<file path="config.mk">
export PLATFORM = ihp-sg13g2
export DESIGN_NAME = mult_div_unit
export DESIGN_NICKNAME = d
export VERILOG_FILES = /design/src/rtl/mult_div_unit.sv
export SDC_FILE = /design/constraint.sdc
export NUM_CORES = 1
export LEC_CHECK = 0
export BUFFER_PORTS_ARGS = -buffer_cell sg13g2_buf_2
export CORE_ASPECT_RATIO = 0.75
export CORE_MARGIN = 24
export CORE_UTILIZATION = 35
export CTS_BUF_LIST = sg13g2_buf_4 sg13g2_buf_8
export CTS_CLUSTER_SIZE = 6
export DETAILED_ROUTE_END_ITERATION = 8
export GPL_TIMING_DRIVEN = 0
export SLEW_MARGIN = 20
export SYNTH_ARGS = -nofsm -noshare
export SYNTH_HDL_FRONTEND = slang
export SYNTH_SLANG_ARGS = --single-unit
</file>
<file path="constraint.sdc">
create_clock -name clk -period 2.6 [get_ports clk]
set_input_delay 0.39 -clock clk [delete_from_list [all_inputs] [get_ports clk]]
set_output_delay 0.39 -clock clk [all_outputs]
set_load 0.02 [all_outputs]
</file>
<file path="src/rtl/mult_div_unit.sv">
// Iterative multiply/divide unit (MULT, MULTU, DIV, DIVU) with HI/LO registers.
// One radix-2 step per cycle: shift-add for multiply, restoring shift-subtract
// for divide, then a single FIXUP cycle for sign correction and the HI/LO commit.
// Optional: define MDU_FAST_MULT_EN to finish MULT/MULTU in one cycle with a
// combinational multiplier; DIV/DIVU stay iterative either way.
module mult_div_unit #(
    parameter int WIDTH = 32,
    parameter int CNT_W = 6
) (
    input  logic             clk,
    input  logic             reset,
    input  logic             start,
    input  logic [1:0]       op,
    input  logic [WIDTH-1:0] a,
    input  logic [WIDTH-1:0] b,
    input  logic             mthi,
    input  logic             mtlo,
    output logic [WIDTH-1:0] hi,
    output logic [WIDTH-1:0] lo,
    output logic             busy,
    output logic             done,
    output logic             div_by_zero
);

    typedef enum logic [1:0] {IDLE, RUN, FIXUP} state_t;

    state_t             state_q, state_d;
    logic [1:0]         op_q, op_d;
    logic               sign_a_q, sign_a_d;   // dividend sign, drives remainder sign
    logic               neg_q, neg_d;         // sign(a) ^ sign(b)
    logic [WIDTH-1:0]   mag_a_q, mag_a_d;
    logic [WIDTH-1:0]   mag_b_q, mag_b_d;
    logic [WIDTH-1:0]   orig_a_q, orig_a_d;   // raw dividend for the divide-by-zero commit
    logic [CNT_W-1:0]   cnt_q, cnt_d;
    logic [2*WIDTH-1:0] prod_q, prod_d;
    logic [WIDTH:0]     rem_q, rem_d;
    logic [WIDTH-1:0]   quo_q, quo_d;
    logic [WIDTH-1:0]   hi_q, hi_d;
    logic [WIDTH-1:0]   lo_q, lo_d;
    logic               done_q, done_d;
    logic               dbz_q, dbz_d;

    // Operand conditioning at start: op[0]==0 marks the signed ops.
    logic               a_neg, b_neg;
    logic [WIDTH-1:0]   start_mag_a, start_mag_b;

    assign a_neg       = ~op[0] & a[WIDTH-1];
    assign b_neg       = ~op[0] & b[WIDTH-1];
    assign start_mag_a = a_neg ? -a : a;
    assign start_mag_b = b_neg ? -b : b;

    // Per-iteration datapath.
    logic [WIDTH:0]     mul_sum;
    logic [WIDTH+1:0]   div_shift;
    logic [WIDTH+1:0]   div_trial;
    logic [2*WIDTH-1:0] prod_fix;
    logic [WIDTH-1:0]   quo_fix;
    logic [WIDTH-1:0]   rem_fix;

    assign mul_sum   = {1'b0, prod_q[2*WIDTH-1:WIDTH]} + (prod_q[0] ? {1'b0, mag_a_q} : '0);
    assign div_shift = {rem_q, quo_q[WIDTH-1]};
    assign div_trial = div_shift - {2'b00, mag_b_q};
    assign prod_fix  = neg_q ? -prod_q : prod_q;
    assign quo_fix   = neg_q ? -quo_q : quo_q;
    assign rem_fix   = sign_a_q ? -rem_q[WIDTH-1:0] : rem_q[WIDTH-1:0];

`ifdef MDU_FAST_MULT_EN
    // Low 2W bits of the product of sign/zero-extended operands equal the
    // signed/unsigned W x W product.
    logic [2*WIDTH-1:0] fast_prod;
    assign fast_prod = op[0] ? ({{WIDTH{1'b0}}, a} * {{WIDTH{1'b0}}, b})
                             : ({{WIDTH{a[WIDTH-1]}}, a} * {{WIDTH{b[WIDTH-1]}}, b});
`endif

    // Next-state and datapath update for IDLE/RUN/FIXUP.
    always_comb begin
        // NOTE: every _d takes its held value first, so no path can infer a latch.
        state_d  = state_q;
        op_d     = op_q;
        sign_a_d = sign_a_q;
        neg_d    = neg_q;
        mag_a_d  = mag_a_q;
        mag_b_d  = mag_b_q;
        orig_a_d = orig_a_q;
        cnt_d    = cnt_q;
        prod_d   = prod_q;
        rem_d    = rem_q;
        quo_d    = quo_q;
        hi_d     = hi_q;
        lo_d     = lo_q;
        dbz_d    = dbz_q;
        done_d   = 1'b0;

        case (state_q)
            IDLE: begin
                if (start) begin
                    op_d     = op;
                    sign_a_d = a_neg;
                    neg_d    = a_neg ^ b_neg;
                    mag_a_d  = start_mag_a;
                    mag_b_d  = start_mag_b;
                    orig_a_d = a;
                    cnt_d    = '0;
                    prod_d   = {{WIDTH{1'b0}}, start_mag_b};
                    rem_d    = '0;
                    quo_d    = start_mag_a;
                    dbz_d    = op[1] && (b == '0);
                    state_d  = RUN;
`ifdef MDU_FAST_MULT_EN
                    if (!op[1]) begin
                        hi_d    = fast_prod[2*WIDTH-1:WIDTH];
                        lo_d    = fast_prod[WIDTH-1:0];
                        done_d  = 1'b1;
                        state_d = IDLE;
                    end
`endif
                end else begin
                    if (mthi) hi_d = a;
                    if (mtlo) lo_d = a;
                end
            end

            RUN: begin
                cnt_d = cnt_q + CNT_W'(1);
                if (op_q[1]) begin
                    // Restoring step: keep the trial difference only if it did not go negative.
                    rem_d = div_trial[WIDTH+1] ? div_shift[WIDTH:0] : div_trial[WIDTH:0];
                    quo_d = {quo_q[WIDTH-2:0], ~div_trial[WIDTH+1]};
                end else begin
                    prod_d = {mul_sum, prod_q[WIDTH-1:1]};
                end
                if (cnt_q == CNT_W'(WIDTH-1)) state_d = FIXUP;
            end

            FIXUP: begin
                state_d = IDLE;
                done_d  = 1'b1;
                if (op_q[1]) begin
                    if (dbz_q) begin
                        hi_d = orig_a_q;
                        lo_d = '1;
                    end else begin
                        hi_d = rem_fix;
                        lo_d = quo_fix;
                    end
                end else begin
                    hi_d = prod_fix[2*WIDTH-1:WIDTH];
                    lo_d = prod_fix[WIDTH-1:0];
                end
            end

            default: state_d = IDLE;
        endcase
    end

    // State and datapath registers with synchronous active-low reset.
    always_ff @(posedge clk) begin
        // NOTE: non-blocking assignments here so every register samples pre-edge values.
        if (!reset) begin
            state_q  <= IDLE;
            op_q     <= '0;
            sign_a_q <= 1'b0;
            neg_q    <= 1'b0;
            mag_a_q  <= '0;
            mag_b_q  <= '0;
            orig_a_q <= '0;
            cnt_q    <= '0;
            prod_q   <= '0;
            rem_q    <= '0;
            quo_q    <= '0;
            hi_q     <= '0;
            lo_q     <= '0;
            done_q   <= 1'b0;
            dbz_q    <= 1'b0;
        end else begin
            state_q  <= state_d;
            op_q     <= op_d;
            sign_a_q <= sign_a_d;
            neg_q    <= neg_d;
            mag_a_q  <= mag_a_d;
            mag_b_q  <= mag_b_d;
            orig_a_q <= orig_a_d;
            cnt_q    <= cnt_d;
            prod_q   <= prod_d;
            rem_q    <= rem_d;
            quo_q    <= quo_d;
            hi_q     <= hi_d;
            lo_q     <= lo_d;
            done_q   <= done_d;
            dbz_q    <= dbz_d;
        end
    end

    assign hi          = hi_q;
    assign lo          = lo_q;
    assign busy        = (state_q != IDLE);
    assign done        = done_q;
    assign div_by_zero = dbz_q;

endmodule

</file>
* Yosys cells after proc, flatten, opt, wreduce, memory -nomap -nowiden *
Cells that the tools add are included.

word-level totals
  bits in registers = 303
  input bits = 71
  memory bits (writable) = 0
  latch bits = 0
  output and inout bits = 67
  memories = 0
  bits in read-only memories = 0
  word-level logic and storage cells = 83

operators by class
  $mul = 0
  bitwise logic cells = 5
  add/subtract/negate cells = 8
  shift-type cells = 0
  equality and inequality tests = 10
  divide/modulo/power cells = 0
  reduce and logical (&&, ||, !) cells = 13
  $lt $le $gt $ge = 0
  multiplexer cells = 32

operators by type and width
  kind                   number
  $mux W32               15
  $mux W64               3
  $pmux W32 S2           3
  $neg A32 Y32           4
  $pmux W64 S2           1
  $mux W33               3
  $pmux W33 S2           1
  $neg A64 Y64           1
  $sub A34 B32 Y34       1
  $add A32 B32 Y33       1
  $logic_not A32 Y1      1
  $ne A2 B2 Y1 const B   7
  $pmux W6 S2            1
  $reduce_and A3 Y1      4
  $add A6 B1 Y6 const B  1
  $eq A6 B5 Y1 const B   1
  $mux W6                1
  $reduce_and A2 Y1      3
  $reduce_bool A2 Y1     3
  $mux W2                2
  $pmux W2 S2            1
  $and A1 B1 Y1          2
  $eq A2 B1 Y1 const B   1
  $eq A2 B2 Y1 const B   1
  other kinds (5)        6

* Depth between registers and ports, before layout *
Gate-level depths: netlist (run 1).

  depth after elaboration = 5
  gate-level depth with buffers = 20
  gate-level depth less buffers = 13

* Least setup slack after synthesis (run 1) *
OpenSTA, ideal clock, no wires.

  kind = reg2reg
  start point = register prod_q[0]
  end point = register hi_q[31], in the netlist hi[31]
  period minus slack after synthesis = 2.572 ns
  buffers on the path = 7
  library setup time = 0.139 ns
  data required time = 2.461 ns
  stages on the path, launching flop included = 21
  arrival = 2.433 ns
  setup slack = 0.028 ns
  cells stage by stage = dfrbpq_1 -> buf_8 -> or4_1 -> buf_4 -> or4_1 -> buf_4 -> nor4_2 -> nand4_1 -> buf_4 -> or4_1 -> buf_4 -> nor3_2 -> nand4_1 -> buf_4 -> or4_1 -> buf_4 -> or3_1 -> nor2_2 -> nor2_1 -> xnor2_1 -> a221oi_1

between the ends
  longest elaborated chain between the ends = 4

ends and longest elaborated chain
  what                    line  source
  start, declared         35    logic [2*WIDTH-1:0] prod_q, prod_d;
  start signal, assigned  184   prod_q <= prod_d;
  $neg A64 Y64            63    assign prod_fix = neg_q ? -prod_q : prod_q;
  $mux W64                63
  $mux W32                138   if (op_q[1]) begin
  $pmux W32 S2            94    case (state_q)
  end signal, assigned    187   hi_q <= hi_d;
  end, declared           38    logic [WIDTH-1:0] hi_q, hi_d;

No other way between the ends.
A chain may end at the register's enable or synchronous reset.

* Worst setup path after layout (run 1) *
  start point = register prod_q[0]
  end point = register lo_q[30], in the netlist lo[30]

between the ends
  longest elaborated chain between the ends = 4

ends and longest elaborated chain
  what                  line  source
  $neg A64 Y64          63
  $mux W64              63
  $mux W32              138
  $pmux W32 S2          94
  end signal, assigned  188   lo_q <= lo_d;
  end, declared         39    logic [WIDTH-1:0] lo_q, lo_d;

No other way between the ends.

==> impl_metrics.yaml, run 1 <==
detailed_routing:
  post_drt_wl_per_cell_um: 36.3
  dr.pass1.iters: 5
  wirelength_um: 148000
  post_drt_via_cell_ratio: 6.43
  drc: 0
  vias: 26200
  drt_iter0_markers: 2581
  drt.antenna.violating_nets: 0
grt:
  grt_max_degree: 9
  grt_pass1_wl_um: 207000
  antenna_found_initial: 0
  first_global_vias: 25200
  grtUsageTotal_pct: 12.0
  gr-total-overflow: 0
layout:
  layout_commonest_cell: "buf_1"
  area_growth_pct: 22.0
  layout_common_cells: "710 x buf_1, 390 x nor2_1, 320 x o21ai_1"
  diodes: 0
  post-route-util_pct: 43.4
  drive_gt1_share_pct: 10.4
  nNetsFinal: 4144
  design_area_um2: 51100
  final_cells: 4078
timing:
  drv_fanout: 0
  worst_pin_slew_ns: 0.543
  slew_headroom_pct: 78.3
  rsz0062_at_grt: "yes"
  timing.final.crit_period_ns: 2.85
  fin_crit_sh_pct: 110
  final-setup-viol-count: 59
  finalWorstSetupSlack_ns: -0.252
  fin_hold_ws_ns: 0.265
  fin_skew_ns: 0.0113
  slew_violations: 0
  hold_viol: 0
  max_freq_ghz: 0.351
cts:
  clk_path_buf_depth: 3
  clk_latency_ns: 0.34
  hold_buffers: 0
  cts_tree: "built"
  cts.sinks: 301
  clkSlewWorstSetupHoldPaths_ns: 0.03
  cts_root_buf: "buf_8"
  htree_levels: 3
  cts-buffers-inserted: 60
setup_path:
  crit_path_end_kind: "flop"
  cp_data_required_time_ns: 2.81
  critPathKind: "flop to flop"
  crit_path_max_fanout: 3
  worst_setup_path_start_kind: "flop"
  cp.arrival_ns: 3.06
synth:
  synth_ff_type: "dfrbpq_1"
  postSynthAreaPerCell_um2: 13.0
  yosysWarningCount: 1
  yosysUniqueCellTypes: 34
  ys_ff_latch: 301
  yosysTopAreaCellShare_pct: 35.2
  synth_cells: 3219
  synth_largest_area_cell: "dfrbpq_1"
  syn-cell-area_um2: 41900
  ys_seq_area_share_pct: 35.2
  synth.area.top_cells: "dfrbpq_1 35%, nor2_1 6.9%, o21ai_1 6.9%, a21oi_1 6.9%, buf_1 6.9%"
job:
  max-cap-violations: 0
floorplanning:
  tap_cells: 0
  top_level_ports: 138
  rows: 78
  die_h_um: 348
  coreArea_um2: 118000
  die_area_um2: 156000
  start_util_pct: 35.6
  die_w_um: 448
placement:
  port_buffers: 99
  placed_area_um2: 46500
  gp_congestion: 0.589
  dp_hpwl_um: 120000
  dp.cells: 3826
hold_path:
  hold_path.class: "primary input to flop"
power_and_ir_drop:
  power.density_nw_per_um2: 238
  power.static_leakage_nw: 4380
  irDropWorstVdd_mv: 8.20
status:
  status: "finished with violations"
  violations: "setup timing"
[power breakdown]
part,total [mW],internal [mW],switching [mW]
clock network,3.29,1.84,1.44
registers,6.68,6.59,0.0863
logic,2.23,0.775,1.46
total,12.2,9.20,2.99
[worst paths after layout]
kind,depth (start not counted),end,start,slack [ns]
hold reg to reg,2,orig_a_q[17],orig_a_q[17],0.30
hold / removal,3,op_q[1],op[1],0.26
setup / recovery,19,lo[30],prod_q[0],-0.25
setup reg to reg,19,lo[30],prod_q[0],-0.25
[stage by stage]
step | setup WS (ns) | setup TNS, ns | power, mW
floorplan | 0.0282 | 0 | 7.91
global placement | -0.540 | -29.48 | 8.53
detailed placement | -1.48 | -66.43 | 8.67
CTS | -0.250 | -3.53 | 12.0
global route | -0.375 | -17.66 | 12.5
finish | -0.252 | -6.90 | 12.2
[cells by family (layout without fill, tap and decap cells)]
logic type | Yosys count | in the layout | share of synthesized area, %
other | 1 | 301 | 0.0173
AOI/OAI and AO/OA | 837 | 837 | 20.0
and+or+nand+nor | 1214 | 1214 | 24.5
muxes | 5 | 5 | 0.216
DFF | 301 | 301 | 35.2
xor gates and xnor gates | 295 | 295 | 10.2
buffers and inverters | 566 | 1125 | 9.90
[per-layer routing]
layer	part of all wire, %	vias up	routed length [um]	track usage, %
Metal5	2.6	-	3780	0.847
Metal4	7.8	193	11600	0.831
Metal3	49	1514	72200	21.7
Metal2	41	12100	60300	24.7
Metal1	-	12400	-	-
[critical path: stages, from the launching register on]
cell,delay [ns]
dfrbpq_2,0.20
or4_1,0.22
or4_1,0.20
nor4_2,0.17
nand4_1,0.15
buf_4,0.12
buf_2,0.08
buf_8,0.07
buf_8,0.07
buf_8,0.07
nor4_2,0.20
buf_2,0.14
nand3_1,0.08
buf_2,0.12
buf_8,0.08
o21ai_1,0.10
xor2_1,0.13
a21oi_1,0.08
a221oi_1,0.34
nor2_1,0.08
[synthesized netlist by cell type (19+ instances only)]
cell type  instances
a22oi_1           62
nor2_1           401
a21oi_1          319
nor3_1            91
xor2_1           104
nand3_1           84
inv_1            106
nor4_1            27
nand4_1           39
buf_1            397
xnor2_1          191
or2_1             39
nor2b_1           38
and2_1            38
nand2b_1          65
dfrbpq_1         301
a221oi_1         102
or4_1             19
o21ai_1          320
nand2_1          312
buf_2             44
a21o_1            34
[repair_timing]
| action | CTS | global route |
|---|---|---|
| pin swaps | 103 | 135 |
| gates resized for setup | 206 | 91 |
| setup buffers | 188 | 59 |
| setup endpoints to repair | 133 | 129 |
[state kept, by name, indices dropped and copies added, names as in the netlist, 2 cells and up]
register  flops
prod_q       64
rem_q        33
hi           32
lo           32
mag_a_q      32
mag_b_q      32
quo_q        32
orig_a_q     31
cnt_q         6
state_q       2
[cell type report]
class | count | area, um2
fill | 7412 | 66600
multi-input combinational | 2351 | 23600
sequential | 301 | 14800
timing repair buffer | 521 | 4860
buffer | 431 | 3620
tie | 301 | 2180
clock buffer | 65 | 1530
inverter | 106 | 577
clock inverter | 2 | 16.3
Power figures use the tool's default switching activity.
==> run 2: changes to the inputs <==
Settings changed: CELL_PAD_IN_SITES_DETAIL_PLACEMENT from default to 2, CELL_PAD_IN_SITES_GLOBAL_PLACEMENT from default to 2, PLACE_DENSITY_LB_ADDON from default to 0.1.
==> run 2 against run 1 <==
Effect of this change:
- the run still ends with setup timing unresolved
- sequential power is essentially flat
- register-to-register slack lost 0.23 ns
- clock-buffer cell count is the same
- power grew 1.9%
- setup slack lost 0.23 ns
- critical path type unchanged
- critical endpoint is now quo_q[0]
- largest power group unchanged
- highest routed layer unchanged
==> impl_metrics.yaml, run 2 (same netlist as run 1, synthesis figures left out) <==
setup_path:
  crit_path_end_kind: "flop"
  slowest_stage: "a221oi_1"
  worst_setup_path_start_kind: "flop"
  cp_num_buf_inv: 5
  path_cells: "nor2b_2 -> o21ai_1 -> buf_4 -> a221oi_1 -> buf_2 -> o21ai_1 -> buf_2 -> a21o_1 -> a221oi_1 -> buf_2 -> buf_2 -> a21o_1 -> a221oi_1 -> nand3b_1 -> and3_1 -> or2_2 -> nand2b_2 -> a221oi_1"
  cp_slowest_stage_delay_ns: 0.34
  cp_top_family: "compound AO/OA/AOI/OAI gates"
  r2r_slack_ns: -0.48
  cp.arrival_ns: 3.24
  cp_data_required_time_ns: 2.75
  crit_path_max_fanout: 3
  critPathKind: "flop to flop"
timing:
  timing.final.crit_period_ns: 3.08
  hold_viol: 0
  slew_violations: 0
  fin_skew_ns: 0.0127
  rsz0062_at_grt: "yes"
  fin_crit_sh_pct: 119
  worst_pin_slew_ns: 0.578
  fin_setup_tns_ns: -16.68
  finalWorstSetupSlack_ns: -0.482
  slew_headroom_pct: 76.9
  max_freq_ghz: 0.324
  drv_fanout: 0
  final-setup-viol-count: 65
floorplanning:
  start_util_pct: 35.6
  die_w_um: 448
  die_area_um2: 156000
  die_h_um: 348
  rows: 78
  top_level_ports: 138
  tap_cells: 0
  coreArea_um2: 118000
status:
  status: "finished with violations"
  violations: "setup timing"
layout:
  drive_gt1_share_pct: 10.5
  design_area_um2: 51400
  layout_commonest_cell: "buf_1"
  largest_register_ff_count: 64
  layout_common_cells: "717 x buf_1, 393 x nor2_1, 320 x o21ai_1"
  diodes: 0
  area_growth_pct: 22.7
  nNetsFinal: 4161
  largest_register: "prod_q"
  biggestRegsByFlops: "prod_q (64), rem_q (33)"
  post-route-util_pct: 43.7
detailed_routing:
  dr.pass1.iters: 5
  post_drt_via_cell_ratio: 6.48
  drt.antenna.violating_nets: 0
  vias: 26500
  post_drt_wl_per_cell_um: 44.0
  drt_iter0_markers: 2022
  drc: 0
  wirelength_um: 180000
cts:
  cts_tree: "built"
  hold_buffers: 0
  clk_latency_ns: 0.34
  cts-buffers-inserted: 60
  clk_path_buf_depth: 3
  clkSlewWorstSetupHoldPaths_ns: 0.03
  cts_root_buf: "buf_8"
  cts.sinks: 301
  htree_levels: 3
job:
  max-cap-violations: 0
power_and_ir_drop:
  power_mw: 12.4
  power.static_leakage_nw: 4280
  irDropWorstVdd_mv: 7.17
  power.density_nw_per_um2: 242
hold_path:
  hold_path.class: "primary input to flop"
grt:
  grt_pass1_wl_um: 245000
  grt_max_degree: 9
  grtUsageTotal_pct: 14.4
  gr-total-overflow: 0
  first_global_vias: 26900
  antenna_found_initial: 0
placement:
  gp_congestion: 0.523
  port_buffers: 99
  dp_hpwl_um: 145000
  placed_area_um2: 46500
## run 2: cell count changes in the layout (fill, tap and decap cells not counted), moves of 3 or more
cell	before	now
a21oi_2	18	15
dfrbpq_1	289	292
buf_1	710	717
nor2_1	390	393
buf_8	99	107
buf_4	12	21
dfrbpq_2	12	9
nor2_2	12	9
a21oi_1	301	304
buf_2	180	173
## run 2: power by group
part	internal (mW)	switching (mW)
clock network	1.84	1.52
logic	0.784	1.60
registers	6.59	0.102
total	9.21	3.21
## run 2: worst paths after layout
check | from | to | depth (start not counted)
setup / recovery | mag_b_q[0] | quo_q[0] | 18
setup reg to reg | mag_b_q[0] | quo_q[0] | 18
hold / removal | b[0] | mag_b_q[0] | 3
hold reg to reg | orig_a_q[8] | orig_a_q[8] | 2
## run 2: routing by layer
layer	global-route usage, %	routed length [um]
Metal2	31.8	83900
Metal3	25.5	86400
Metal4	0.676	8360
Metal5	0.270	1530
## run 2: cell type report
cell class	count	area [um2]
plain buffers	436	3710
flip-flops and latches	301	14800
clock buffers	65	1530
fillers	8169	66300
multi-input cells	2351	23600
tie cells	301	2180
inverters	106	577
repair buffers	533	5090
clock inverters	2	16.3
## run 2: metrics by stage
| stage | setup slack [ns] | hold slack, ns | cells |
|---|---|---|---|
| 2_1_floorplan | 0.0282 | 0.266 | 3519 |
| 3_3_place_gp | -1.06 | 0.280 | 3618 |
| 3_5_place_dp | -1.97 | 0.292 | 3826 |
| 4_1_cts | -0.569 | 0.230 | 4016 |
| 5_1_grt | -0.716 | 0.221 | 4095 |
| 6_report | -0.482 | 0.267 | 4095 |
## run 2: worst register-to-register path: cells and delay by family, from the launching register on
family          cells  stage delay [ns]
buf+inv             5             0.58
simple gates        5             0.85
flops               1             0.20
compound gates      8             1.26
## run 2: what timing repair did
item,4_1_cts,5_1_grt
endpoints found under the setup margin,188,150
pin swaps,91,140
setup buffers,141,113
gates resized for setup,153,135
==> run 3: changes to the inputs <==
Settings changed: ABC_AREA from default to 1.
==> run 3 against run 2 <==
Effect of this change:
- critical path type unchanged
- largest cell class unchanged
- routed wire length decreased by 3.6%
- via count down 1.4%
- setup slack got worse by 1.6 ns
- maximum frequency decreased by 34%
- global-route usage increased by 0.27 points
- largest power group unchanged
- the flow still finishes with violations (setup timing)
==> impl_metrics.yaml, run 3 <==
cts:
  htree_levels: 3
  cts_tree: "built"
  clk_latency_ns: 0.35
  cts-buffers-inserted: 60
  hold_buffers: 0
  cts_root_buf: "buf_8"
  clkSlewWorstSetupHoldPaths_ns: 0.03
  clk_path_buf_depth: 3
  cts.sinks: 301
floorplanning:
  coreArea_um2: 108000
  die_area_um2: 144000
  top_level_ports: 138
  die_w_um: 430
  tap_cells: 0
  die_h_um: 335
  start_util_pct: 35.4
  rows: 75
setup_path:
  crit_path_end_kind: "flop"
  worst_setup_path_start_kind: "flop"
  cp_top_family: "simple AND/OR/NAND/NOR gates"
  cp_num_buf_inv: 9
  crit_path_max_fanout: 7
  slowest_stage: "o21ai_1"
  cp_data_required_time_ns: 2.82
  crit_top_cell: "nor2_2"
  cp_slowest_stage_delay_ns: 0.30
  critPathKind: "flop to flop"
  cp.arrival_ns: 4.92
timing:
  fin_skew_ns: 0.0180
  rsz0062_at_grt: "yes"
  timing.final.crit_period_ns: 4.70
  hold_viol: 0
  slew_headroom_pct: 75.8
  max_freq_ghz: 0.213
  final-setup-viol-count: 152
  drv_fanout: 0
  worst_pin_slew_ns: 0.607
  finalWorstSetupSlack_ns: -2.10
  fin_crit_sh_pct: 181
  slew_violations: 0
power_and_ir_drop:
  swShare_pct: 27.2
  irDropWorstVdd_mv: 14.0
  p_comb_share_pct: 19.9
  power.density_nw_per_um2: 258
  seqPwrFrac_pct: 53.3
  internal-power_mw: 9.25
  power.static_leakage_nw: 3820
  power_mw: 12.7
  switching_power_mw: 3.47
  p_clk_share_pct: 26.8
grt:
  busiest_layer: "Metal2"
  use_metal3_pct: 24.7
  gr-total-overflow: 0
  first_global_vias: 25600
  antenna_found_initial: 0
  grt_pass1_wl_um: 231000
  grtUsagemetal2_pct: 34.0
  metal4_usage_pct: 0.724
  grt_max_degree: 9
  grtUsageTotal_pct: 14.7
detailed_routing:
  dr.pass1.iters: 5
  wirelength_um: 174000
  post_drt_wl_per_cell_um: 42.1
  drt.antenna.violating_nets: 0
  post_drt_via_cell_ratio: 6.34
  drc: 0
  vias: 26200
  drt_iter0_markers: 1913
synth:
  synth_cells: 3083
  ys_ff_latch: 301
  postSynthAreaPerCell_um2: 12.4
  ys_top_cells_by_count: "476 x nand2_1, 473 x o21ai_1, 436 x a21oi_1"
  yosysTopAreaCellShare_pct: 38.5
  syn-cell-area_um2: 38300
  synth_ff_type: "dfrbpq_1"
  synth_largest_area_cell: "dfrbpq_1"
  ys_seq_area_share_pct: 38.5
  yosysMostFrequentCell: "nand2_1"
  yosysUniqueCellTypes: 34
  yosysWarningCount: 1
  synth.area.top_cells: "dfrbpq_1 38%, o21ai_1 11%, a21oi_1 10%, nand2_1 9.0%, buf_1 4.9%"
layout:
  layout_commonest_cell: "buf_1"
  drive_gt1_share_pct: 13.8
  post-route-util_pct: 45.5
  biggestRegsByFlops: "prod_q (64), rem_q (33)"
  diodes: 0
  largest_register_ff_count: 64
  nNetsFinal: 4187
  area_growth_pct: 28.5
  fillers: 7606
  largest_register: "prod_q"
  layout_common_cells: "751 x buf_1, 473 x o21ai_1, 373 x a21oi_1, 373 x nand2_1, 301 x tiehi"
status:
  violations: "setup timing"
  status: "finished with violations"
job:
  max-cap-violations: 0
placement:
  dp_worst_setup_slack_ns: -2.71
  gp_congestion: 0.492
  port_buffers: 110
  dp_hpwl_um: 132000
hold_path:
  hold_path.class: "primary input to flop"
run 3: cell types whose count changed in the layout (fill, tap and decap cells not counted), moves of 56 or more:
cell / previous run / this run
nor2_1: 393 / 147
inv_1: 107 / 289
o21ai_1: 320 / 473
nand3_1: 84 / 203
xnor2_1: 191 / 72
nand2_2: 11 / 117
a221oi_1: 102 / 18
xor2_1: 104 / 29
nand2_1: 302 / 373
a21oi_1: 304 / 373
nand3b_1: 11 / 67
run 3: area by class of cell:
class	count	area, um2	area share, %
multi-input cells	2175	20600	41.8
flip-flops and latches	301	14800	29.9
repair buffers	679	5840	11.9
plain buffers	274	2440	4.95
tie cells	301	2180	4.43
inverters	324	1880	3.82
clock buffers	65	1530	3.11
clock inverters	6	38.1	0.0773
run 3: stage by stage:
step | setup TNS, ns | std cells | instance area (um2) | hold WS, ns
after floorplan | -36.86 | 3383 | 41300 | 0.268
after global placement | -119.39 | 3493 | 42300 | 0.285
after detailed placement | -185.85 | 3661 | 43500 | 0.288
after CTS | -127.00 | 3929 | 47000 | 0.217
after global routing | -172.26 | 4125 | 49300 | 0.227
final | -138.14 | 4125 | 49300 | 0.251
run 3: worst reg2reg max path: cells and delay by family, from the launching register on:
| family | cells | stage delay, ns |
|---|---|---|
| flops | 1 | 0.20 |
| buf+inv | 9 | 0.63 |
| simple gates | 36 | 3.38 |
| compound gates | 2 | 0.38 |
run 3: power groups by stage:
stage,Combinational (mW),Sequential [mW],Clock (mW)
2_1_floorplan,1.21,6.82,0
3_3_place_gp,1.99,6.82,0
3_5_place_dp,2.19,6.83,0
4_1_cts,2.25,6.77,3.33
5_1_grt,2.72,6.80,3.57
6_report,2.53,6.78,3.40
run 3: what timing repair did:
action	CTS	global route
pin swaps	50	110
resized for setup	76	186
setup buffers	197	360
setup endpoints to repair	202	223
run 3: cells by family (layout without fill, tap and decap cells):
family	after synthesis	count (layout)	share of synthesized area, %
other cells	1	301	0.0189
flops	301	301	38.5
compound gates	960	960	23.3
xor+xnor	101	101	3.82
buf+inv	606	1348	10.3
simple gates	1114	1114	24.1
run 3: worst paths after layout:
path / start / slack (ns) / cells after the start / endpoint
setup / recovery: prod_q[0] / -2.10 / 47 / hi[31]
hold / removal: a[2] / 0.25 / 3 / orig_a_q[2]
setup reg to reg: prod_q[0] / -2.10 / 47 / hi[31]
hold reg to reg: cnt_q[4] / 0.30 / 2 / cnt_q[4]
run 3: metal layers:
layer   up-vias  routed length [um]
Metal2    12900               84700
Metal3     1045               78500
Metal4       43                9920
Metal5        -                 672
Metal1    12200                   -
